### config.mk
export PLATFORM = ihp-sg13g2
export DESIGN_NAME = uart_tx_fsm
export DESIGN_NICKNAME = d
export VERILOG_FILES = /design/src/rtl/uart_pkg.sv /design/src/rtl/uart_tx_shift_reg.sv /design/src/rtl/uart_tx_fsm.sv
export SDC_FILE = /design/constraint.sdc
export NUM_CORES = 1
export LEC_CHECK = 0
export ABC_AREA = 1
export BUFFER_PORTS_ARGS = -buffer_cell sg13g2_buf_2
export CORE_AREA = 20 20 83 86
export DETAILED_ROUTE_END_ITERATION = 6
export DIE_AREA = 0 0 103 106
export HOLD_SLACK_MARGIN = 0.03
export PLACE_DENSITY = 0.66
export SYNTH_ARGS = -nofsm -noshare
export SYNTH_HDL_FRONTEND = slang
export SYNTH_HIERARCHICAL = 1
export SYNTH_SLANG_ARGS = --single-unit
### constraint.sdc
create_clock -name clk -period 1.21 [get_ports clk]
set_clock_uncertainty 0.15 [all_clocks]
set_input_delay 0.242 -clock clk [delete_from_list [all_inputs] [get_ports clk]]
set_output_delay 0.242 -clock clk [all_outputs]
set_load 0.01 [all_outputs]
### src/rtl/uart_pkg.sv
// Shared types and line levels for the UART transmitter.
// Optional parity support is selected with the UART_TX_PARITY_EN macro.
package uart_pkg;

  typedef enum logic [2:0] {
    TX_IDLE   = 3'd0,
    TX_ARMED  = 3'd1,
    TX_START  = 3'd2,
    TX_DATA   = 3'd3,
    TX_PARITY = 3'd4,
    TX_STOP   = 3'd5
  } tx_state_t;

  localparam logic UART_IDLE_LVL  = 1'b1;
  localparam logic UART_START_LVL = 1'b0;

endpackage

### src/rtl/uart_tx_shift_reg.sv
// Load/shift-right data register for the UART transmitter, serial output from bit 0.
// With UART_TX_PARITY_EN defined it also latches the frame parity at load time.
module uart_tx_shift_reg #(
  parameter int unsigned DATA_WIDTH = 8
`ifdef UART_TX_PARITY_EN
  ,
  parameter int unsigned PARITY_ODD = 0
`endif
) (
  input  logic                  clk,
  input  logic                  rst,
  input  logic                  load,
  input  logic                  shift,
  input  logic [DATA_WIDTH-1:0] data_in,
`ifdef UART_TX_PARITY_EN
  output logic                  parity,
`endif
  output logic                  serial
);

  logic [DATA_WIDTH-1:0] sr_q;

  always_ff @(posedge clk) begin
    if (rst) begin
      sr_q <= '0;
    end else if (load) begin
      sr_q <= data_in;
    end else if (shift) begin
      sr_q <= {1'b0, sr_q[DATA_WIDTH-1:1]};
    end
  end

  assign serial = sr_q[0];

`ifdef UART_TX_PARITY_EN
  logic parity_q;

  // Captured from the accepted byte; the shift register is consumed before the parity bit.
  always_ff @(posedge clk) begin
    if (rst) begin
      parity_q <= 1'b0;
    end else if (load) begin
      parity_q <= (^data_in) ^ (PARITY_ODD != 0);
    end
  end

  assign parity = parity_q;
`endif

endmodule

### src/rtl/uart_tx_fsm.sv
// UART transmitter: byte handshake in, framed serial line out, timed by an external baud strobe.
// Define UART_TX_PARITY_EN to insert a parity bit between the data and stop bits.
module uart_tx_fsm
  import uart_pkg::*;
#(
  parameter int unsigned DATA_WIDTH = 8,
  parameter int unsigned STOP_BITS  = 1,
  parameter int unsigned PARITY_ODD = 0
) (
  input  logic                  clk,
  input  logic                  rst,
  input  logic                  baud_tick,
  input  logic [DATA_WIDTH-1:0] tx_data_i,
  input  logic                  tx_valid_i,
  output logic                  tx_ready_o,
  output logic                  tx_o,
  output logic                  busy_o,
  output logic                  tx_done_o
);

  localparam int unsigned     CntW     = $clog2(DATA_WIDTH);
  localparam logic [CntW-1:0] DataLast = CntW'(DATA_WIDTH - 1);
  localparam logic [CntW-1:0] StopLast = CntW'(STOP_BITS - 1);

  if (DATA_WIDTH < 5 || DATA_WIDTH > 9) begin : g_bad_data_width
    $error("uart_tx_fsm: DATA_WIDTH must be 5..9");
  end
  if (STOP_BITS < 1 || STOP_BITS > 2) begin : g_bad_stop_bits
    $error("uart_tx_fsm: STOP_BITS must be 1 or 2");
  end
  if (PARITY_ODD > 1) begin : g_bad_parity_odd
    $error("uart_tx_fsm: PARITY_ODD must be 0 or 1");
  end

  tx_state_t       state_q, state_d;
  logic [CntW-1:0] cnt_q, cnt_d;
  logic            tx_q, tx_d;
  logic            load, shift, done;
  logic            serial_bit;

`ifdef UART_TX_PARITY_EN
  logic parity_bit;
`endif

  uart_tx_shift_reg #(
    .DATA_WIDTH(DATA_WIDTH)
`ifdef UART_TX_PARITY_EN
    ,
    .PARITY_ODD(PARITY_ODD)
`endif
  ) u_shift_reg (
    .clk    (clk),
    .rst    (rst),
    .load   (load),
    .shift  (shift),
    .data_in(tx_data_i),
`ifdef UART_TX_PARITY_EN
    .parity (parity_bit),
`endif
    .serial (serial_bit)
  );

  always_ff @(posedge clk) begin
    if (rst) begin
      state_q <= TX_IDLE;
      cnt_q   <= '0;
      tx_q    <= UART_IDLE_LVL;
    end else begin
      state_q <= state_d;
      cnt_q   <= cnt_d;
      tx_q    <= tx_d;
    end
  end

  // tx_d is decoded from the current state, so the line trails each state change by one clk.
  always_comb begin
    state_d = state_q;
    cnt_d   = cnt_q;
    tx_d    = UART_IDLE_LVL;
    load    = 1'b0;
    shift   = 1'b0;
    done    = 1'b0;

    case (state_q)
      TX_IDLE: begin
        // A tick in the accept cycle is deliberately not consumed: ARMED lasts a full period.
        if (tx_valid_i) begin
          load    = 1'b1;
          state_d = TX_ARMED;
        end
      end
      TX_ARMED: begin
        if (baud_tick) begin
          state_d = TX_START;
        end
      end
      TX_START: begin
        tx_d = UART_START_LVL;
        if (baud_tick) begin
          state_d = TX_DATA;
          cnt_d   = '0;
        end
      end
      TX_DATA: begin
        tx_d = serial_bit;
        if (baud_tick) begin
          shift = 1'b1;
          if (cnt_q < DataLast) begin
            cnt_d = cnt_q + CntW'(1);
          end else begin
            cnt_d = '0;
`ifdef UART_TX_PARITY_EN
            state_d = TX_PARITY;
`else
            state_d = TX_STOP;
`endif
          end
        end
      end
`ifdef UART_TX_PARITY_EN
      TX_PARITY: begin
        tx_d = parity_bit;
        if (baud_tick) begin
          state_d = TX_STOP;
          cnt_d   = '0;
        end
      end
`endif
      TX_STOP: begin
        if (baud_tick) begin
          if (cnt_q < StopLast) begin
            cnt_d = cnt_q + CntW'(1);
          end else begin
            cnt_d   = '0;
            state_d = TX_IDLE;
            done    = 1'b1;
          end
        end
      end
      default: begin
        state_d = TX_IDLE;
        cnt_d   = '0;
      end
    endcase
  end

  assign tx_o       = tx_q;
  assign tx_ready_o = (state_q == TX_IDLE);
  assign busy_o     = (state_q != TX_IDLE);
  // Reset wins over a coincident final stop tick, so an aborted frame never reports done.
  assign tx_done_o  = done & ~rst;

endmodule

==> results of run 1 <==
## cell type report
cell class,count,share of cell area [%]
multi-input cells,96,41.4
flip-flops and latches,15,35.9
repair buffers,27,12.0
tie cells,15,5.29
inverters,9,2.91
clock buffers,5,2.20
clock inverters,1,0.265
## worst paths after layout
kind,end,slack [ns],depth (start not counted)
min reg2reg,cnt_q[2],0.16,2
max,tx_done_o,0.03,4
max reg2reg,u_shift_reg/sr_q[3],0.07,9
min,u_shift_reg/sr_q[7],0.12,3
## critical path, cell delays in order, from the launching register on
cell      delay (ns)
dfrbpq_2        0.21
buf_8           0.08
nand3_1         0.11
nor3_2          0.11
buf_2           0.10
## Yosys cell counts
library cell,instances
nand3_1,7
inv_1,5
a21oi_1,6
nor2_1,12
nor3_1,2
tiehi,2
nand2_1,35
dfrbpq_1,15
nor2b_1,7
a22oi_1,2
nand2_2,6
inv_2,3
nand3b_1,2
nor2b_2,2
inv_4,1
nand2b_1,6
buf_16,1
nor2_2,7
o21ai_1,2
## through the flow
stage               setup TNS, ns  std cells  area, um^2  util, %
global placement                0        158        1940     51.3
detailed placement       -0.00638        158        1940     51.3
global route              -0.0660        168        2060     54.5
CTS                             0        165        2000     53.1
finish                          0        168        2060     54.5
floorplan                       0        136        1790        -
## logic make-up after synthesis
| kind of cell | Yosys count |
|---|---|
| compound gates | 10 |
| flops | 15 |
| buf+inv | 10 |
| other cells | 2 |
| simple gates | 86 |
## flip-flops by register name (all words and copies together) (netlist names)
register	cells
tx_o	1
u_shift_reg/sr_q	8
state_q	3
cnt_q	3
## power groups by stage
stage / clock, mW / combinational [mW] / sequential (mW)
6_report: 0.196 / 0.675 / 0.896
5_1_grt: 0.230 / 0.769 / 0.905
4_1_cts: 0.206 / 0.621 / 0.887
3_5_place_dp: 0 / 0.611 / 0.897
3_3_place_gp: 0 / 0.604 / 0.893
2_1_floorplan: 0 / 0.484 / 0.896
## layer usage
layer	vias up	global-route usage (%)	wire length, um
Metal1	470	-	-
Metal2	347	11.5	1670
Metal5	-	0	0
Metal3	13	6.22	1210
Metal4	0	0	87
## repair_timing
| item | 4_1_cts | 5_1_grt |
|---|---|---|
| cloned | 0 | 0 |
| setup buffers | 1 | 4 |
| setup endpoints to repair | 2 | 13 |
| hold buffers | 0 | 0 |
| pin swaps | 1 | 4 |
| gates resized for setup | 3 | 6 |
## layout by cell type (no fill, tap or decap)
cell,Yosys,routed
nand3_1,7,7
nor2b_1,7,7
tiehi,2,15
dfrbpq_2,0,2
nand2_1,35,34
buf_2,0,20
inv_1,5,6
nand3b_1,2,2
nand2_2,6,7
nor2_1,12,10
inv_2,3,3
o21ai_1,2,2
dfrbpq_1,15,13
a22oi_1,2,2
buf_1,0,10
inv_4,1,1
buf_8,0,1
buf_4,0,1
nor2_2,7,9
a21oi_1,6,6
nor3_2,0,2
nor2b_2,2,2
nand2b_1,6,6
==> impl_metrics.csv, run 1 <==
group,metric,value,unit
drt,dr_total_vias,830,
synth,yosys.area.top_type_share,43.7,%
die,tap_cells,0,
synth,synth-simple-area-share,43.6,%
grt,grt_max_degree,9,
drt,drtIter0Drc,44,
grt,antenna_found_initial,0,
power,clockPowerShare,11.1,%
drt,firstDrtPassIters,4,
timing,drv_fanout,0,
drt,via_per_inst,4.94,
synth,synth_comb_area_leader,"simple AND/OR/NAND/NOR gates",
synth,synthTopCellsByArea,"dfrbpq_1 (44%), nand2_1 (15%), nor2_1 (5.2%), nor2_2 (4.5%), nand2_2 (3.9%)",
synth,synthXorXnorAreaFrac,0,%
synth,synth_compound_area_share,5.61,%
clock_network,clock_path_buffers,2,
die,die-area,10900,um^2
power,p_leak,114,nW
clock_network,tritoncts_num_sinks,15,
finish,layout.nets,181,
drt,drt-total-wl,2.97,mm
synth,syn_avg_cell_area,13.7,um^2
synth,synth_warnings,4,
die,core-area,3770,um^2
clock_network,cts_root_buf,"buf_2",
timing,fin_crit_sh,97.9,%
clock_network,cts_made_buffers,5,
critical_path,path_max_fanout,4,
power,pwr-share-seq,50.7,%
clock_network,cts.clk_slew.worst_paths,0.05,ns
critical_path,critPathCaptureType,"output port",
critical_path,rr_startpoint,"state_q[1]",
finish,area_growth,22.3,%
die,io_pins,16,
synth,syn_area,1680,um^2
finish,multiInputGateArea,853,um^2
critical_path,crit_start,"state_q[0]",
power,powerDensity,859,nW/um^2
placed_design,port_buffers,15,
critical_path,path_class,"reg -> out",
worst_hold_path,hold_path_class,"in -> reg",
timing,setup_slack,0.0253,ns
synth,synth_cell_type_count,19,
drt,antenna_left,0,
grt,grt_first_pass_wirelength,4.96,mm
clock_network,cts_max_level,2,
critical_path,cp.required,0.82,ns
power,swShare,30.9,%
finish,fillerInstances,236,
timing,hold_viol_final,0,
power,irDropWorstVdd,11.1,mV
timing,rsz0062_at_grt,"true",
timing,timing.hold.ws,0.116,ns
worst_hold_path,min-delay-start,"tx_data_i[7]",
power,internal_power,1.22,mW
placed_design,gp_congestion,0.497,
die,die_y,106,um
die,floorplan.die.width,103,um
power,power_frac_comb,38.2,%
timing,maxSlewHeadroom,93.2,%
timing,fmax,0.844,GHz
status,status,"finished, final reports clean",
placed_design,post-place-ws,-0.00638,ns
flow_run,max-cap-violations,0,
power,switchingPower,546,uW
die,row_count,16,
synth,ys_ff_latch,15,
finish,diodes,0,
die,initial_utilization,44.6,%
clock_network,cts_tree,"done",
timing,worst_slew_pin_slew,0.169,ns
finish,regArea,738,um^2
timing,finalCriticalPeriod,1.18,ns
synth,syn_inst,123,
finish,drive_gt1_share,28.6,%
grt,grt_use_total,4.23,%
power,finalPower,1.77,mW
grt,grt_pass1_vias,881,
critical_path,cp.arrival,0.79,ns
drt,wl_per_cell,17.7,um
critical_path,worst_setup_path_start_kind,"register",
timing,setup_viol,0,
drt,route.detailed.drc,0,
placed_design,dp_hpwl,2.30,mm
clock_network,clk_latency,0.18,ns
synth,muxShareOfSynthArea,0,%
synth,synth_top_area_cell,"dfrbpq_1",
grt,gr-total-overflow,0,
synth,synth.yosys.seq_area_share,43.7,%
timing,slew_viol_final,0,
(Power assumes the default switching activity.)
==> run 2: changes to the inputs <==
--- a/config.mk
+++ b/config.mk
@@ -16,3 +16,4 @@
 export SYNTH_HDL_FRONTEND = slang
 export SYNTH_HIERARCHICAL = 1
 export SYNTH_SLANG_ARGS = --single-unit
+export TNS_END_PERCENT = 1
==> constraint.sdc (replaced) <==
create_clock -name clk -period 1.21 [get_ports clk]
set_clock_uncertainty 0.15 [all_clocks]
set_input_delay 0 -clock clk [delete_from_list [all_inputs] [get_ports clk]]
set_output_delay 0 -clock clk [all_outputs]
set_load 0.01 [all_outputs]
==> run 2 against run 1 <==
  * Highest routed layer unchanged
  * Routed wire length increased by 2.7%
  * Critical endpoint is now state_q[1]
  * Flip-flop and latch count stayed put
  * Sequential power fell by 0.6%
==> impl_metrics.csv, run 2 (synthesis gave the netlist of run 1 again) <==
group,metric,value,unit
clock_network,cts_made_buffers,5,
placed_design,dp_hpwl,2.34,mm
status,status,"finished, final reports clean",
timing,fmax,0.871,GHz
critical_path,worst_setup_path_start_kind,"register",
worst_hold_path,hold_path_class,"in -> reg",
finish,fillerInstances,222,
finish,top_regs,"u_shift_reg/sr_q (8), cnt_q (3), state_q (3)",
grt,antenna_found_initial,0,
placed_design,gp_congestion,0.490,
clock_network,clock_path_buffers,2,
die,tap_cells,0,
drt,wl_per_cell,17.5,um
clock_network,clk_latency,0.19,ns
placed_design,port_buffers,15,
die,io_pins,16,
drt,route.detailed.drc,0,
timing,slew_viol_final,0,
finish,drive_gt1_share,27.0,%
clock_network,cts.clk_slew.worst_paths,0.05,ns
flow_run,max-cap-violations,0,
clock_network,cts_root_buf,"buf_2",
drt,drt-total-wl,3.05,mm
power,clockPowerShare,11.3,%
grt,grt_use_total,4.28,%
drt,firstDrtPassIters,4,
critical_path,cp.arrival,1.07,ns
grt,grt_first_pass_wirelength,5.03,mm
critical_path,path_class,"reg -> reg",
critical_path,crit_top_cell,"nand2_1",
grt,gr-total-overflow,0,
finish,regMostFlops,"u_shift_reg/sr_q",
power,powerDensity,806,nW/um^2
placed_design,post-place-ws,-0.0149,ns
power,swShare,31.2,%
finish,regArea,738,um^2
placed_design,dp_cells,158,
timing,setup_viol,0,
drt,antenna_left,0,
critical_path,crit_chain,"buf_1 -> nor2_1 -> nand3_1 -> nand2_2 -> nor2_2 -> nand2_1 -> nand2_1 -> nor2b_1",
clock_network,tritoncts_num_sinks,15,
timing,timing.hold.ws,0.0794,ns
finish,layout.nets,187,
critical_path,critPathCaptureType,"register",
die,floorplan.die.width,103,um
drt,dr_total_vias,859,
drt,via_per_inst,4.94,
drt,drtIter0Drc,21,
power,pwr-share-seq,50.9,%
die,core-area,3770,um^2
timing,finalSetupTns,0,ns
timing,fin_crit_sh,94.9,%
clock_network,cts_setup_buffers,0,
finish,multiInputGateArea,846,um^2
die,row_count,16,
timing,finalCriticalPeriod,1.15,ns
finish,layout.cells.non_filler,174,
finish,largest_register_ffs,8,
timing,setup_slack,0.0619,ns
grt,grt_pass1_vias,893,
critical_path,slowest_delay,0.21,ns
grt,grt_max_degree,9,
power,p_leak,110,nW
power,internal_power,1.20,mW
power,switchingPower,546,uW
finish,area_growth,29.0,%
timing,worst_slew_pin_slew,0.172,ns
die,initial_utilization,44.6,%
critical_path,path_max_fanout,4,
power,power_frac_comb,37.8,%
finish,layout_common_cells,"nand2_1 (34), buf_2 (21), tiehi (15)",
timing,hold_viol_final,0,
clock_network,cts_tree,"done",
die,die-area,10900,um^2
power,irDropWorstVdd,7.97,mV
critical_path,cp.required,1.13,ns
finish,diodes,0,
finish,final_common_cell,"nand2_1",
clock_network,cts_max_level,2,
critical_path,slowest_stage,"dfrbpq_2",
timing,drv_fanout,0,
timing,maxSlewHeadroom,93.1,%
die,die_y,106,um
-- run 2: power by group through the flow --
stage               Combinational [mW]  Clock (mW)  Sequential (mW)
finish                           0.662       0.197            0.891
global route                     0.745       0.225            0.900
CTS                              0.643       0.201            0.887
detailed placement               0.618           0            0.898
global placement                 0.603           0            0.895
floorplan                        0.484           0            0.896
-- run 2: per-stage QoR --
step                total power, mW  cell area [um^2]  util [%]
finish                         1.75              2170      57.5
CTS                            1.73              2150      57.0
floorplan                      1.38              1790         -
detailed placement             1.52              1940      51.3
global placement               1.50              1940      51.3
global route                   1.87              2170      57.5
-- run 2: area by class of cell --
class                           count  area share [%]
Clock buffer                        5            2.09
Tie cell                           15            5.02
Sequential cell                    15            34.0
Multi-Input combinational cell     96            39.0
Inverter                            9            2.76
Clock inverter                      1           0.251
Timing Repair Buffer               33            16.9
-- run 2: path summary, 6_finish.rpt --
path	startpoint	to	slack (ns)	cells past startpoint
max	state_q[2]	state_q[1]	0.06	8
max reg2reg	state_q[2]	state_q[1]	0.06	8
min	tx_valid_i	u_shift_reg/sr_q[7]	0.08	6
min reg2reg	cnt_q[2]	cnt_q[2]	0.16	2
-- run 2: timing repair --
item                                   4_1_cts  5_1_grt
gates resized for setup                      1        6
endpoints found under the hold margin       15        0
hold buffers                                10        0
setup endpoints to repair                    1       11
-- run 2: critical path, delay by kind of cell (launching register included) --
family / cells / cell delay, ns
simple gates: 7 / 0.57
buf+inv: 1 / 0.10
flops: 1 / 0.21
-- run 2: routing by layer --
metal	up-vias	GRT usage (%)	routed length (um)
Metal1	481	-	-
Metal4	0	0	70
Metal5	-	0	0
Metal3	14	6.06	1220
Metal2	364	12.0	1760
